`config.mk`:
```
export PLATFORM = asap7
export DESIGN_NAME = tdc_readout_scheduler
export DESIGN_NICKNAME = d
export VERILOG_FILES = /design/src/rtl/tdc_readout_pkg.sv /design/src/rtl/tdc_readout_scheduler_arb.sv /design/src/rtl/tdc_readout_scheduler.sv
export SDC_FILE = /design/constraint.sdc
export NUM_CORES = 1
export LEC_CHECK = 0
export CAP_MARGIN = 20
export CORE_UTILIZATION = 33
export CORNER = TC
export CTS_CLUSTER_DIAMETER = 5
export DETAILED_ROUTE_END_ITERATION = 10
export DONT_BUFFER_PORTS = 1
export GPL_ROUTABILITY_DRIVEN = 0
export GPL_TIMING_DRIVEN = 0
export PLACE_DENSITY_LB_ADDON = 0.25
export SLEW_MARGIN = 20
export SYNTH_ARGS = -nofsm -noshare
export SYNTH_HDL_FRONTEND = slang
export SYNTH_HIERARCHICAL = 1
export SYNTH_MINIMUM_KEEP_SIZE = 0
export SYNTH_SLANG_ARGS = --single-unit
```
`constraint.sdc`:
```
# times in ps, capacitances in fF
create_clock -name clk -period 575 [get_ports clk]
set_input_delay 115 -clock clk [delete_from_list [all_inputs] [get_ports clk]]
set_output_delay 115 -clock clk [all_outputs]
set_load 1 [all_outputs]
```
`src/rtl/tdc_readout_pkg.sv`:
```
// Shared constants and state encoding for the TDC readout scheduler.
// Word types live in bits [31:28] of every FIFO word.
package tdc_readout_pkg;
    localparam int NUM_SRC = 4;

    localparam logic [3:0] HDR   = 4'b0001;
    localparam logic [3:0] TRL   = 4'b0010;
    localparam logic [3:0] LEAD  = 4'b0100;
    localparam logic [3:0] TRAIL = 4'b0101;
    localparam logic [3:0] ERR   = 4'b0110;

    localparam logic [3:0] ABORT_TIMEOUT = 4'd1;
    localparam logic [3:0] ABORT_OVERLEN = 4'd2;

    typedef enum logic [2:0] {
        S_IDLE,
        S_ARB,
        S_READ,
        S_CAPTURE,
        S_PUSH,
        S_ABORT
    } state_t;

    // Synthetic error word that closes an aborted event.
    function automatic logic [31:0] abort_word(input logic [1:0] src, input logic [3:0] code);
        return {ERR, 2'b00, src, 20'hE0000, code};
    endfunction
endpackage

```
`src/rtl/tdc_readout_scheduler_arb.sv`:
```
// Four-way round-robin search: first requester at or after ptr, wrapping.
// Purely combinational; valid is low when nobody requests.
module rr_arbiter4 (
    input  logic [3:0] req,
    input  logic [1:0] ptr,
    output logic [1:0] grant,
    output logic       valid
);
    // Walk from the farthest offset down so the nearest requester wins.
    always_comb begin
        grant = ptr;
        valid = 1'b0;
        for (int k = 3; k >= 0; k--) begin
            if (req[ptr + 2'(k)]) begin
                grant = ptr + 2'(k);
                valid = 1'b1;
            end
        end
    end
endmodule

```
`src/rtl/tdc_readout_scheduler.sv`:
```
// Drains TDC FIFOs one whole event at a time in round-robin order and
// forwards words to the event builder, aborting on timeout or overlength.
module tdc_readout_scheduler
    import tdc_readout_pkg::*;
#(
    parameter int NUM_SRC   = 4,
    parameter int MAX_WORDS = 256
) (
    input  logic                  clk,
    input  logic                  rst,
    input  logic                  enable,
    input  logic [NUM_SRC-1:0]    fifo_empty,
    input  logic [32*NUM_SRC-1:0] fifo_data,
    output logic [NUM_SRC-1:0]    fifo_rd_en,
    input  logic [15:0]           timeout_limit,
    output logic [31:0]           out_data,
    output logic                  out_valid,
    input  logic                  out_ready,
    output logic [1:0]            out_src,
    output logic                  frame_start,
    output logic                  frame_end,
    output logic                  timeout_err,
    output logic [15:0]           drop_count,
    output logic                  busy
);
    state_t      state;
    logic [1:0]  last_grant;
    logic [15:0] empty_cnt;
    logic [15:0] word_cnt;
    logic        is_first;
    logic        is_last;
    logic [1:0]  arb_grant;
    logic        arb_valid;
    logic [31:0] word;
    logic        hs;

    rr_arbiter4 u_arb (
        .req   (~fifo_empty),
        .ptr   (last_grant + 2'd1),
        .grant (arb_grant),
        .valid (arb_valid)
    );

    assign word = fifo_data[32*out_src +: 32];
    assign hs   = out_valid & out_ready;
    assign busy = (state != S_IDLE);

    // Strobe and frame markers are decoded so they land in READ and on the
    // handshake cycle itself; reset suppresses them immediately.
    assign fifo_rd_en  = (state == S_READ && !fifo_empty[out_src] && !rst) ?
                         NUM_SRC'(1) << out_src : '0;
    assign frame_start = hs & is_first & ~rst;
    assign frame_end   = hs & is_last & ~rst;

    always_ff @(posedge clk) begin
        if (rst) begin
            state       <= S_IDLE;
            last_grant  <= 2'd3;
            out_valid   <= 1'b0;
            out_data    <= '0;
            out_src     <= '0;
            timeout_err <= 1'b0;
            drop_count  <= '0;
            empty_cnt   <= '0;
            word_cnt    <= '0;
            is_first    <= 1'b0;
            is_last     <= 1'b0;
        end else begin
            timeout_err <= 1'b0;
            case (state)
                S_IDLE: if (enable && !(&fifo_empty)) state <= S_ARB;
                S_ARB: begin
                    if (enable && arb_valid) begin
                        out_src   <= arb_grant;
                        empty_cnt <= '0;
                        word_cnt  <= '0;
                        state     <= S_READ;
                    end else begin
                        state <= S_IDLE;
                    end
                end
                S_READ: begin
                    if (!fifo_empty[out_src]) begin
                        empty_cnt <= '0;
                        state     <= S_CAPTURE;
                    end else if (timeout_limit != 16'd0 && empty_cnt >= timeout_limit - 16'd1) begin
                        out_data    <= abort_word(out_src, ABORT_TIMEOUT);
                        out_valid   <= 1'b1;
                        is_first    <= 1'b0;
                        is_last     <= 1'b1;
                        timeout_err <= 1'b1;
                        state       <= S_ABORT;
                    end else if (empty_cnt != 16'hFFFF) begin
                        empty_cnt <= empty_cnt + 16'd1;
                    end
                end
                S_CAPTURE: begin
                    if (word_cnt == 16'd0 && word[31:28] != HDR) begin
                        // Orphan data before any header: discard and keep looking.
                        drop_count <= (drop_count == 16'hFFFF) ? drop_count : drop_count + 16'd1;
                        state      <= S_READ;
                    end else if (word[31:28] != TRL && word_cnt == 16'(MAX_WORDS - 1)) begin
                        // Only the trailer may occupy the last slot of an event.
                        drop_count  <= (drop_count == 16'hFFFF) ? drop_count : drop_count + 16'd1;
                        out_data    <= abort_word(out_src, ABORT_OVERLEN);
                        out_valid   <= 1'b1;
                        is_first    <= 1'b0;
                        is_last     <= 1'b1;
                        timeout_err <= 1'b1;
                        state       <= S_ABORT;
                    end else begin
                        out_data  <= word;
                        out_valid <= 1'b1;
                        is_first  <= (word_cnt == 16'd0);
                        is_last   <= (word[31:28] == TRL);
                        state     <= S_PUSH;
                    end
                end
                S_PUSH: begin
                    if (out_ready) begin
                        out_valid <= 1'b0;
                        word_cnt  <= word_cnt + 16'd1;
                        if (is_last) begin
                            last_grant <= out_src;
                            state      <= S_IDLE;
                        end else begin
                            state <= S_READ;
                        end
                    end
                end
                S_ABORT: begin
                    if (out_ready) begin
                        out_valid  <= 1'b0;
                        last_grant <= out_src;
                        state      <= S_IDLE;
                    end
                end
                default: state <= S_IDLE;
            endcase
        end
    end
endmodule
```
`asap7_excerpts/config.mk`:
```
# From asap7/config.mk (excerpt)
# A value set with ?= is a default, which the design's own settings replace.
export DONT_USE_CELLS          = *x1p*_ASAP7* *xp*_ASAP7*
export DONT_USE_CELLS          += SDF* ICG*
export IO_PLACER_H             ?= M4
export IO_PLACER_V             ?= M5
export MIN_ROUTING_LAYER       ?= M2
export MIN_CLK_ROUTING_LAYER   ?= M4
export MAX_ROUTING_LAYER       ?= M7
```
`asap7_excerpts/tech.lef`:
```
# From asap7/lef/asap7_tech_1x_201209.lef (excerpt)
LAYER M1
  TYPE ROUTING ;
  DIRECTION VERTICAL ;
  PITCH 0.036 ;
  WIDTH 0.018 ;
END M1
LAYER M2
  TYPE ROUTING ;
  DIRECTION HORIZONTAL ;
  WIDTH 0.018 ;
  PITCH 0.045 0.036 ;
END M2
LAYER M3
  TYPE ROUTING ;
  DIRECTION VERTICAL ;
  PITCH 0.036 ;
  WIDTH 0.018 ;
END M3
LAYER M4
  TYPE ROUTING ;
  DIRECTION HORIZONTAL ;
  PITCH 0.048 ;
  WIDTH 0.024 ;
END M4
LAYER M5
  TYPE ROUTING ;
  DIRECTION VERTICAL ;
  PITCH 0.048 ;
  WIDTH 0.024 ;
END M5
LAYER M6
  TYPE ROUTING ;
  DIRECTION HORIZONTAL ;
  PITCH 0.064 ;
  WIDTH 0.032 ;
END M6
LAYER M7
  TYPE ROUTING ;
  DIRECTION VERTICAL ;
  PITCH 0.064 ;
  WIDTH 0.032 ;
  TYPE ROUTING ;
  DIRECTION VERTICAL ;
END M7
# From asap7/lef/asap7sc7p5t_28_R_1x_220121a.lef (excerpt)
SITE asap7sc7p5t
  CLASS CORE ;
  SIZE 0.054 BY 0.270 ;
END asap7sc7p5t
```
`asap7_excerpts/setRC.tcl`:
```
# From asap7/setRC.tcl (excerpt)
# Resistance in kohm and capacitance in fF, per um of wire. Final timing uses extracted values instead.
set_layer_rc -layer M2 -resistance 4.62311E-02 -capacitance 1.84542E-01
set_layer_rc -layer M3 -resistance 3.63251E-02 -capacitance 1.53955E-01
set_layer_rc -layer M4 -resistance 2.03083E-02 -capacitance 1.89434E-01
set_layer_rc -layer M5 -resistance 1.93005E-02 -capacitance 1.71593E-01
set_layer_rc -layer M6 -resistance 1.18619E-02 -capacitance 1.76146E-01
set_layer_rc -layer M7 -resistance 1.25311E-02 -capacitance 1.47030E-01
set_wire_rc -signal -resistance 3.23151E-02 -capacitance 1.73323E-01
set_wire_rc -clock -resistance 5.13971E-02 -capacitance 1.44549E-01
```
`asap7_excerpts/cells.lib`:
```
/* Excerpt of the cell library that the flow read, with its values unchanged. Cells: for some kinds
   of gate, the type with the most instances after synthesis (run 1). Some cells of the worst setup
   path after layout (run 1) are included. Delay tables are given for some arcs of that path. All
   files have the units and conditions of the first. Other cells, attributes and tables are omitted.
   */
/* asap7/lib/NLDM/asap7sc7p5t_AO_RVT_TT_nldm_211120.lib.gz */
library (asap7sc7p5t_AO_RVT_TT_nldm_211120) {
  delay_model : table_lookup;
  capacitive_load_unit (1,ff);
  leakage_power_unit : "1pW";
  time_unit : "1ps";
  voltage_unit : "1V";
  nom_temperature : 25;
  nom_voltage : 0.7;
  operating_conditions (PVT_0P7V_25C) {
    process : 1;
    temperature : 25;
    voltage : 0.7;
  }
  cell (AO21x1_ASAP7_75t_R) {
    area : 0.08748;
    leakage_power () {
      value : 121.333;
    }
    pin (Y) {
      direction : output;
      function : "(A1 * A2) + (B)";
      max_capacitance : 46.08;
    }
    pin (A1) {
      direction : input;
      capacitance : 0.556025;
    }
    pin (A2) {
      direction : input;
      capacitance : 0.57002;
    }
    pin (B) {
      direction : input;
      capacitance : 0.570737;
    }
  }
}
/* asap7/lib/NLDM/asap7sc7p5t_INVBUF_RVT_TT_nldm_220122.lib.gz */
library (asap7sc7p5t_INVBUF_RVT_TT_nldm_211120) {
  lu_table_template (delay_template_7x7_x1) {
    variable_1 : input_net_transition;
    variable_2 : total_output_net_capacitance;
  }
  cell (BUFx6f_ASAP7_75t_R) {
    area : 0.1458;
    pin (Y) {
      direction : output;
      function : "A";
      max_capacitance : 184.32;
      timing () {
        related_pin : "A";
        timing_sense : positive_unate;
        timing_type : combinational;
        cell_rise (delay_template_7x7_x1) {
          index_1 ("5, 10, 20, 40, 80, 160, 320");
          index_2 ("2.88, 5.76, 11.52, 23.04, 46.08, 92.16, 184.32");
          values ( \
            "14.6889, 17.1104, 21.3629, 29.3102, 44.8283, 75.684, 137.297", \
            "16.4199, 18.8364, 23.095, 31.0416, 46.5694, 77.4367, 139.047", \
            "19.7255, 22.1322, 26.3731, 34.3126, 49.7557, 80.5637, 142.182", \
            "24.7103, 27.1907, 31.4782, 39.4574, 54.9336, 85.8037, 147.427", \
            "31.5073, 34.1041, 38.4662, 46.4557, 61.9693, 92.7839, 154.335", \
            "40.4254, 43.3018, 47.886, 55.9021, 71.342, 102.21, 164.215", \
            "51.7087, 55.0676, 60.1395, 68.4044, 83.7605, 114.497, 176.085" \
          );
        }
      }
    }
    pin (A) {
      direction : input;
      capacitance : 1.20287;
    }
  }
  cell (INVx1_ASAP7_75t_R) {
    area : 0.04374;
    leakage_power () {
      value : 51.1588;
    }
    pin (Y) {
      direction : output;
      function : "!A";
      max_capacitance : 46.08;
    }
    pin (A) {
      direction : input;
      capacitance : 0.619928;
    }
  }
}
/* asap7/lib/NLDM/asap7sc7p5t_OA_RVT_TT_nldm_211120.lib.gz */
library (asap7sc7p5t_OA_RVT_TT_nldm_211120) {
  lu_table_template (delay_template_7x7_x1) {
    variable_1 : input_net_transition;
    variable_2 : total_output_net_capacitance;
  }
  cell (OA21x2_ASAP7_75t_R) {
    area : 0.10206;
    pin (Y) {
      direction : output;
      function : "(A1 * B) + (A2 * B)";
      max_capacitance : 92.16;
      timing () {
        related_pin : "A2";
        timing_sense : positive_unate;
        timing_type : combinational;
        cell_rise (delay_template_7x7_x1) {
          index_1 ("5, 10, 20, 40, 80, 160, 320");
          index_2 ("1.44, 2.88, 5.76, 11.52, 23.04, 46.08, 92.16");
          values ( \
            "20.4887, 24.1613, 30.5242, 42.2934, 65.2524, 110.895, 202.052", \
            "21.9589, 25.6327, 31.9927, 43.7654, 66.7226, 112.372, 203.535", \
            "25.0815, 28.7889, 35.1427, 46.9353, 69.8954, 115.543, 206.698", \
            "30.4579, 34.2161, 40.6171, 52.3912, 75.3931, 120.895, 212.078", \
            "37.5219, 41.3087, 47.7612, 59.6693, 82.7728, 128.479, 219.645", \
            "46.9983, 50.9958, 57.5729, 69.4294, 92.5003, 138.457, 229.699", \
            "59.203, 63.6629, 70.8794, 82.654, 105.725, 151.373, 243.092" \
          );
        }
      }
    }
    pin (A1) {
      direction : input;
      capacitance : 0.554684;
    }
    pin (A2) {
      direction : input;
      capacitance : 0.584891;
    }
    pin (B) {
      direction : input;
      capacitance : 0.572654;
    }
  }
}
/* asap7/lib/NLDM/asap7sc7p5t_SEQ_RVT_TT_nldm_220123.lib */
library (asap7sc7p5t_SEQ_RVT_TT_nldm_220123) {
  cell (DFFHQNx1_ASAP7_75t_R) {
    area : 0.2916;
    leakage_power () {
      value : 229.737;
    }
    pin (QN) {
      direction : output;
      function : "IQN";
      max_capacitance : 46.08;
    }
    pin (CLK) {
      direction : input;
      capacitance : 0.474736;
    }
    pin (D) {
      direction : input;
      capacitance : 0.558822;
    }
    ff (IQN,IQNN) {
      clocked_on : "CLK";
      next_state : "!D";
    }
  }
}
/* asap7/lib/NLDM/asap7sc7p5t_SIMPLE_RVT_TT_nldm_211120.lib.gz */
library (asap7sc7p5t_SIMPLE_RVT_TT_nldm_211120) {
  cell (AND2x2_ASAP7_75t_R) {
    area : 0.08748;
    leakage_power () {
      value : 149.786;
    }
    pin (Y) {
      direction : output;
      function : "(A * B)";
      max_capacitance : 92.16;
    }
    pin (A) {
      direction : input;
      capacitance : 0.483326;
    }
    pin (B) {
      direction : input;
      capacitance : 0.526322;
    }
  }
}
```
Word level (Yosys, flattened, before mapping)

Index checks and enable logic that the tools add are counted.

Register bits: 91
Input bits: 152
Output and inout bits: 59
Word-level logic and storage cells: 153

$add $sub $neg: 8
$lt $le $gt $ge: 6
Eq/ne operators: 23
Shift-type cells: 2
Mux-type cells: 66
Bitwise logic cells: 7
Reduce and logical (&&, ||, !) cells: 30

Operators by type and width:

| operator                                                                     | count |
|---|---|
| 16-bit 2-to-1 mux                                                            | 8 |
| 32-bit 2-to-1 mux                                                            | 4 |
| 128-bit by 8-bit indexed part select with 32-bit output                      | 1 |
| 16-bit case mux with 2 select lines                                          | 2 |
| 32-bit case mux with 2 select lines                                          | 1 |
| 16-bit by 1-bit adder with 16-bit output, second input constant              | 3 |
| 1-bit 2-to-1 mux                                                             | 24 |
| 4-bit AND reduction                                                          | 5 |
| 2-bit 2-to-1 mux                                                             | 9 |
| 3-bit 2-to-1 mux                                                             | 6 |
| 3-bit case mux with 6 select lines                                           | 1 |
| 16-bit equality test, second input constant                                  | 1 |
| 16-bit by 8-bit equality test with 1-bit output, second input constant       | 1 |
| 16-bit >= comparator                                                         | 1 |
| 16-bit logical NOT                                                           | 1 |
| 16-bit inequality test, second input constant                                | 1 |
| 16-bit nonzero test                                                          | 1 |
| 16-bit by 1-bit subtractor with 16-bit output, second input constant         | 1 |
| 2-bit by 3-bit less-than comparator with 1-bit output, second input constant | 5 |
| 2-bit inequality test, second input constant                                 | 6 |
| 1-bit binary-select mux with 2-bit select                                    | 5 |
| 2-bit nonzero test                                                           | 5 |
| 1-bit logical AND                                                            | 7 |
| 3-bit by 2-bit equality test with 1-bit output, second input constant        | 2 |
| 25 further kinds                                                             | 41 |

Logic depth before layout (Yosys ltp)

Gate-level depths: netlist (run 1).

Word-level depth: 11
Gate-level depth with buffers: 13
Gate-level depth less buffers: 10

By module

Netlist (run 1), hierarchy kept.

Modules (own cells, without submodules):

| module                | instances | cells an instance | area each (µm²) | sequential area each (µm²) |
|---|---|---|---|---|
| tdc_readout_scheduler | 1         | 880               | 99.304          | 26.536 |
| rr_arbiter4           | 1         | 18                | 1.822           | 0.000 |

Worst setup path after synthesis (run 1)

OpenSTA, ideal clock, no wires.

Kind: in2reg
From: input timeout_limit[4]
To: register empty_cnt[0]
Library setup time: 20.1 ps
Arrival: 503.3 ps
Data required time: 554.9 ps
Path slack: 51.6 ps
Stages: 13
Buffers on the path: 3
Cells stage by stage: OR5x1 > BUFx3 > OR3x1 > XOR2x2 > OA211x2 > AND4x1 > AOI221x1 > AO21x1 > AO21x1 > BUFx3 > BUFx6f > NAND2x1 > OA211x2

Word-level cells in the longest chain between the ends: 5
Elaborated cells between the ends (all ways): 6
Classes of those cells: add/sub: 1; order compare: 1; eq/ne: 1; reduce/logical: 3

RTL lines:

| what                                          | RTL line                    | source |
|---|---|---|
| from (decl)                                   | tdc_readout_scheduler.sv:15 | `input logic [15:0] timeout_limit,` |
| 16-bit by 1-bit subtractor with 16-bit output | tdc_readout_scheduler.sv:86 | `end else if (timeout_limit != 16'd0 && empty_cnt >= timeout_limit - 16'd1) begin` |
| 16-bit >= comparator                          | tdc_readout_scheduler.sv:86 |  |
| 1-bit logical AND *                           | tdc_readout_scheduler.sv:86 |  |
| 3-bit inequality test (no source line) *      | n/a                         |  |
| 4-bit AND reduction (no source line) *        | n/a                         |  |
| to (signal assigned)                          | tdc_readout_scheduler.sv:94 | `empty_cnt <= empty_cnt + 16'd1;` |
| to (decl)                                     | tdc_readout_scheduler.sv:28 | `logic [15:0] empty_cnt;` |

Mark *: on every way between the ends. The rest lies on a longest branch, timed or not.
A chain may end at the register's enable or synchronous reset.

Worst setup path after layout (run 1)

From: register out_src[0]
To: register out_data[28]

Word-level cells in the longest chain between the ends: 6
Elaborated cells between the ends (all ways): 13
Classes of those cells: eq/ne: 4; shift: 1; mux: 5; reduce/logical: 3

RTL lines:

| what                                                    | RTL line                     | source |
|---|---|---|
| from (decl)                                             | tdc_readout_scheduler.sv:19  | `output logic [1:0] out_src,` |
| from (signal assigned)                                  | tdc_readout_scheduler.sv:74  | `out_src <= arb_grant;` |
| 128-bit by 8-bit indexed part select with 32-bit output | tdc_readout_scheduler.sv:44  | `assign word = fifo_data[32*out_src +: 32];` |
| 4-bit by 2-bit inequality test with 1-bit output        | tdc_readout_scheduler.sv:102 | `end else if (word[31:28] != TRL && word_cnt == 16'(MAX_WORDS - 1)) begin` |
| 1-bit logical AND                                       | tdc_readout_scheduler.sv:102 |  |
| 32-bit 2-to-1 mux                                       | tdc_readout_scheduler.sv:102 |  |
| 32-bit 2-to-1 mux                                       | tdc_readout_scheduler.sv:98  | `if (word_cnt == 16'd0 && word[31:28] != HDR) begin` |
| 32-bit case mux with 2 select lines                     | tdc_readout_scheduler.sv:70  | `case (state)` |
| to (signal assigned)                                    | tdc_readout_scheduler.sv:87  | `out_data <= abort_word(out_src, ABORT_TIMEOUT);` |
| to (signal assigned)                                    | tdc_readout_scheduler.sv:105 | `out_data <= abort_word(out_src, ABORT_OVERLEN);` |
| to (signal assigned)                                    | tdc_readout_scheduler.sv:112 | `out_data <= word;` |
| to (decl)                                               | tdc_readout_scheduler.sv:16  | `output logic [31:0] out_data,` |

Parallel ways exist; a longest one is shown, timed or not. The select of a mux whose other input is x is not followed.

The excerpt's cells in the synthesized netlist (run 1)

Cells by type:

| cell                          | count | area (µm²) |
|---|---|---|
| AND2x2                        | 116   | 10.148 |
| INVx1                         | 104   | 4.549 |
| DFFHQNx1                      | 91    | 26.536 |
| AO21x1                        | 90    | 7.873 |
| OA21x2                        | 33    | 3.368 |
| BUFx6f                        | 9     | 1.312 |
| types not in the excerpt (36) | 455   | 47.341 |
| all cells                     | 898   | 101.127 |

Slew, load and delay along the final worst setup path (run 1)

Loads are pin plus wire capacitance. Wire resistance can move a delay away from a plain table lookup.

Kind: reg2reg
Launch clock arrival: 65.5 ps

Arcs:

| cell     | pins    | edge in and out | input wire delay (ps) | input transition (ps) | load (fF) | cell delay (ps) |
|---|---|---|---|---|---|---|
| DFFHQNx1 | CLK->QN | rise->rise      | 0.0                   | 27.8                  | 0.55      | 52.8 |
| BUFx2    | A->Y    | rise->rise      | 0.0                   | 15.9                  | 8.96      | 35.9 |
| INVx1    | A->Y    | rise->fall      | 1.2                   | 45.3                  | 8.38      | 44.4 |
| OA211x2  | C->Y    | fall->fall      | 1.9                   | 66.7                  | 1.64      | 59.9 |
| NOR2x1   | A->Y    | fall->rise      | 0.1                   | 16.8                  | 2.89      | 21.3 |
| AO31x2   | A2->Y   | rise->rise      | 0.5                   | 30.8                  | 3.56      | 31.5 |
| NOR2x1   | B->Y    | rise->fall      | 1.0                   | 23.5                  | 4.03      | 24.7 |
| OR4x1    | D->Y    | fall->fall      | 0.2                   | 37.1                  | 2.39      | 50.8 |
| AOI211x1 | C->Y    | fall->rise      | 0.3                   | 26.3                  | 4.36      | 39.1 |
| OR2x6    | A->Y    | rise->rise      | 1.3                   | 67.8                  | 5.94      | 39.2 |
| BUFx6f   | A->Y    | rise->rise      | 0.9                   | 16.9                  | 8.23      | 22.6 |
| AND3x1   | B->Y    | rise->rise      | 0.3                   | 17.1                  | 1.52      | 29.7 |
| OA21x2   | A2->Y   | rise->rise      | 0.4                   | 20.1                  | 0.60      | 22.9 |

Arrival: 548.3 ps
Data required time: 629.1 ps
Path slack: 80.8 ps

==> results.json, run 1 <==
{
  "outcome": "finished, final reports clean",
  "core_area_um2": 301,
  "yosysWarnings": 33,
  "irDropWorstVdd_mv": 1.79,
  "min_period_over_period": 0.859,
  "wl_m4_um": 238,
  "cts_resized": 0,
  "cts_tree": "built",
  "syn_nets": 1050,
  "grt_first_pass_wirelength_mm": 4.01,
  "portBuffers": 0,
  "cap_viol_max_count": 0,
  "place_hpwl_mm": 2.13,
  "worstPathRequired_ps": 629,
  "slew_headroom": 0.745,
  "yosysMostFrequentCell": "AND2x2",
  "drt-m2-wl_mm": 1.11,
  "antenna_left": 0,
  "p_leak_uw": 0.100,
  "crit_type": "register to register",
  "worst_clock_skew_ps": 5.18,
  "cts-root-buf": "BUFx4",
  "finalHoldViolations": 0,
  "row_count": 64,
  "syn_avg_cell_area_um2": 0.113,
  "diodes": 0,
  "cp-start-kind": "register",
  "postCtsHoldBufs": 0,
  "endpoint_kind": "register",
  "rsz0062_at_grt": "no",
  "synth_cells": 898,
  "clk_latency_ps": 67,
  "final_util": 0.355,
  "wl_mm": 2.67,
  "ys_seq_area_frac": 0.262,
  "tightest_slew_ps": 81.6,
  "drtIter0Drc": 220,
  "synth_flop_cell": "DFFHQNx1",
  "nets": 1061,
  "drive_gt1_frac": 0.361,
  "setup_viol": 0,
  "fin_crit_ps": 494,
  "drt_first_pass_iters": 4,
  "crit_arrival_ps": 548,
  "cts_sinks": 91,
  "vias": 7987,
  "start_util": 0.336,
  "grt_pass1_vias": 7327,
  "cts_buffers": 9,
  "path_max_fanout": 10,
  "cts_setup_buffers": 0,
  "drc": 0,
  "die_h_um": 19.5,
  "yosys-top-cells-count": "AND2x2 (116), INVx1 (104), DFFHQNx1 (91), AO21x1 (90), AND3x1 (82)",
  "grt_max_degree": 15,
  "area_delta_synth_final_pct": 5.82,
  "wl_m3_mm": 1.17,
  "wire_per_inst_um": 2.56,
  "grt_usage": 0.0834,
  "synth_seq_cells": 91,
  "synth.top_cell.area_share": 0.262,
  "slew_viol_final": 0,
  "die-area_um2": 380,
  "synth_area_leaders": "DFFHQNx1 (26%), AND2x2 (10%), AO21x1 (7.8%)",
  "htreeDepth": 3,
  "syn-cell-area_um2": 101,
  "cts.path.max_buffers": 2,
  "die_w_um": 19.5,
  "p_per_area_nw_per_um2": 5610,
  "grt_overflow": 0,
  "synth_cell_types": 42,
  "async_flop_share": 0,
  "ios": 211,
  "yosys.area.top_type": "DFFHQNx1",
  "fmax_ghz": 2.02,
  "final.setup.tns_ps": 0,
  "hp-class": "register to register",
  "clkTransAtPathRegs_ps": 28,
  "avgViaCountPerCell": 7.67
}
flip-flops by register name, summed over array words and instances, names as in the netlist:
register,count
word_cnt,16
last_grant,2
state,3
is_last,1
out_valid,1
drop_count,16
empty_cnt,16
out_src,2
is_first,1
out_data,32
timeout_err,1
per-layer routing:
layer / vias to the layer above / part of all wire / GRT usage
M1: 3107 / - / -
M2: 4278 / 0.41 / 0.193
M3: 462 / 0.44 / 0.152
M4: 140 / 0.089 / 0.0318
M5: 0 / 0.058 / 0.0332
M6: 0 / 0 / 0
M7: - / 0 / 0
through the flow:
stage	hold WS [ps]	area [um^2]	worst slack (ps)	total power, uW	std cells
2_1_floorplan	54.3	101	51.6	440	898
3_3_place_gp	57.0	105	12.4	472	1026
3_5_place_dp	56.4	105	13.9	473	1026
4_1_cts	56.6	107	78.8	603	1042
5_1_grt	58.3	107	62.0	622	1042
6_report	56.7	107	80.8	600	1042
final timing paths:
| path | start | to | slack, ps | cells past startpoint |
|---|---|---|---|---|
| setup / recovery | out_src[0]$_SDFFE_PP0P_ | out_data[28]$_SDFFE_PP0P_ | 81 | 12 |
| hold / removal | word_cnt[6]$_SDFFE_PP0P_ | word_cnt[6]$_SDFFE_PP0P_ | 57 | 1 |
| setup reg to reg | out_src[0]$_SDFFE_PP0P_ | out_data[28]$_SDFFE_PP0P_ | 81 | 12 |
| hold reg to reg | word_cnt[6]$_SDFFE_PP0P_ | word_cnt[6]$_SDFFE_PP0P_ | 57 | 1 |
cell type report:
class | count | area [um^2]
multi-input cells | 639 | 64.7
fillers | 1567 | 194
well taps | 128 | 3.73
clock inverters | 2 | 0.146
flip-flops and latches | 91 | 26.5
clock buffers | 14 | 2.01
plain buffers | 63 | 5.31
inverters | 105 | 4.61
where the power goes:
part	internal [uW]	leakage (uW)	switching, uW
sequential	198	0.0199	7.03
clock	69.3	0.00286	66.5
combinational	125	0.0773	134
placed cells by master, fill, tap and decap left out, drive strengths merged, types with 3 or more instances in the layout:
cell type  count
AO211          4
OR4           14
AND3          82
OAI21         18
AO221          8
AOI211         9
XNOR2          9
NAND3          4
OA211         46
OR3           33
NAND2         56
AO32          11
AOI21         15
OR5            5
AND2         116
OA21          33
OR2           18
AND5           3
AO21          91
INV          107
MAJ            4
XOR2          11
DFFHQN        91
BUF           77
NOR2          26
AND4           9
critical path: stages, from the launching register on:
cell and delay (ps):
DFFHQNx1 53, BUFx2 36, INVx1 44, OA211x2 60, NOR2x1 21, AO31x2 32
NOR2x1 25, OR4x1 51, AOI211x1 39, OR2x6 39, BUFx6f 23, AND3x1 30
OA21x2 23
cell families (layout without fill, tap and decap cells):
family | after synthesis | in the layout | share of synthesized area
DFF | 91 | 91 | 0.262
adders and majority gates | 4 | 4 | 0.00519
buffers and inverters | 168 | 184 | 0.0980
and+or+nand+nor | 368 | 368 | 0.330
AOI/OAI and AO/OA | 247 | 247 | 0.273
xor gates and xnor gates | 20 | 20 | 0.0317
Note: power is estimated with default switching activity, not from simulation.
==> inputs of run 2 (changes only) <==
Settings changed: CORE_UTILIZATION 33 to 45.
==> run 2 against run 1 <==
Setup slack improved by 8.2 ps; sequential power barely moved; first-iteration DRC count fell by 19%; routed wire length fell by 10%.
==> results.json, run 2 (synthesized netlist as in run 1, its figures left out) <==
{
  "outcome": "finished, final reports clean",
  "slew_viol_final": 0,
  "min_period_over_period": 0.845,
  "nets": 1061,
  "antenna_left": 0,
  "design_area_um2": 106,
  "die_w_um": 17.0,
  "die_h_um": 17.0,
  "cts_resized": 0,
  "slew_headroom": 0.766,
  "grt_max_degree": 17,
  "ios": 211,
  "final_cell_mix": "AND2x2 (116), INVx1 (104), DFFHQNx1 (91), AO21x1 (90), AND3x1 (82)",
  "cts_tree": "built",
  "irDropWorstVdd_mv": 2.09,
  "grt_pass1_vias": 7227,
  "final_common_cell": "AND2x2",
  "power_frac_clock": 0.203,
  "portBuffers": 0,
  "hp-class": "register to register",
  "worst_clock_skew_ps": 5.04,
  "cts_setup_buffers": 0,
  "core_area_um2": 222,
  "place_area_um2": 104,
  "largest_register": "out_data",
  "p_switching_uw": 211,
  "wire_per_inst_um": 2.34,
  "crit_type": "primary input to register",
  "largest_reg_flops": 32,
  "p_per_area_nw_per_um2": 5450,
  "fmax_ghz": 2.06,
  "holdWs_ps": 56.7,
  "area_delta_synth_final_pct": 5.12,
  "crit_arrival_ps": 540,
  "rsz0062_at_grt": "no",
  "swShare": 0.365,
  "die-area_um2": 289,
  "clkTransAtPathRegs_ps": 29,
  "drc": 0,
  "worstPathRequired_ps": 629,
  "tightest_slew_ps": 74.9,
  "intPower_uw": 368,
  "p_comb_frac": 0.442,
  "clk_latency_ps": 68,
  "grt_first_pass_wirelength_mm": 3.64,
  "postCtsHoldBufs": 0,
  "place_hpwl_mm": 1.92,
  "p_leak_uw": 0.0994,
  "path_max_fanout": 10,
  "cts-root-buf": "BUFx4",
  "cp-start-kind": "primary input",
  "drtIter0Drc": 179,
  "drive_gt1_frac": 0.361,
  "avgViaCountPerCell": 7.65,
  "wl_mm": 2.40,
  "finalHoldViolations": 0,
  "final.setup.tns_ps": 0,
  "setup_viol": 0,
  "cts.path.max_buffers": 2,
  "fin_crit_ps": 486,
  "row_count": 55,
  "cts_buffers": 9,
  "seq_power_share": 0.354,
  "grt_overflow": 0,
  "diodes": 0,
  "drt_first_pass_iters": 4,
  "grt_usage": 0.0994,
  "cap_viol_max_count": 0,
  "cts_sinks": 91,
  "vias": 7838,
  "endpoint_kind": "register",
  "htreeDepth": 3,
  "start_util": 0.455
}
run 2: worst paths after layout:
| kind | to | cells past startpoint | start | slack (ps) |
|---|---|---|---|---|
| setup / recovery | empty_cnt[6]$_SDFFE_PP0P_ | 13 | timeout_limit[4] | 89 |
| hold / removal | word_cnt[6]$_SDFFE_PP0P_ | 1 | word_cnt[6]$_SDFFE_PP0P_ | 57 |
| setup reg to reg | out_data[0]$_SDFFE_PP0P_ | 12 | out_src[0]$_SDFFE_PP0P_ | 99 |
| hold reg to reg | word_cnt[6]$_SDFFE_PP0P_ | 1 | word_cnt[6]$_SDFFE_PP0P_ | 57 |
run 2: power groups by stage:
| stage | logic, uW | registers [uW] | clock network [uW] |
|---|---|---|---|
| finish | 256 | 205 | 118 |
| global route | 268 | 206 | 123 |
| CTS | 256 | 205 | 118 |
| detailed placement | 255 | 214 | 0 |
| global placement | 254 | 214 | 0 |
| floorplan | 227 | 213 | 0 |
run 2: metrics by stage:
stage / instances / setup WS, ps / power (uW) / util
after floorplan: 898 / 51.6 / 440 / -
after global placement: 1008 / 16.5 / 468 / 0.470
after detailed placement: 1008 / 18.0 / 469 / 0.470
after CTS: 1024 / 92.3 / 579 / 0.479
after global routing: 1024 / 78.7 / 598 / 0.479
final: 1024 / 89.0 / 579 / 0.479
run 2: critical path, cell delays in order:
cell and delay [ps]:
OR5x1 55, BUFx3 36, OR3x1 45, XOR2x2 41, OA211x2 32, AND4x1 33, AOI221x1 24, AO21x1 34
AO21x1 24, BUFx3 28, BUFx6f 29, NAND2x1 15, AO32x1 24
run 2: layer usage:
layer,up-vias,global-route usage,routed length [um]
M7,-,0,0
M6,0,0,0
M5,0,0.0407,147
M4,135,0.0399,251
M3,463,0.180,1040
M2,4133,0.230,957
M1,3107,-,-
run 2: layout make-up:
type,instances,area [um^2]
Inverter,105,4.61
Multi-Input combinational cell,639,64.7
Buffer,63,5.31
Clock buffer,11,1.24
Fill cell,1276,116
Sequential cell,91,26.5
Clock inverter,5,0.729
Tap cell,110,3.21
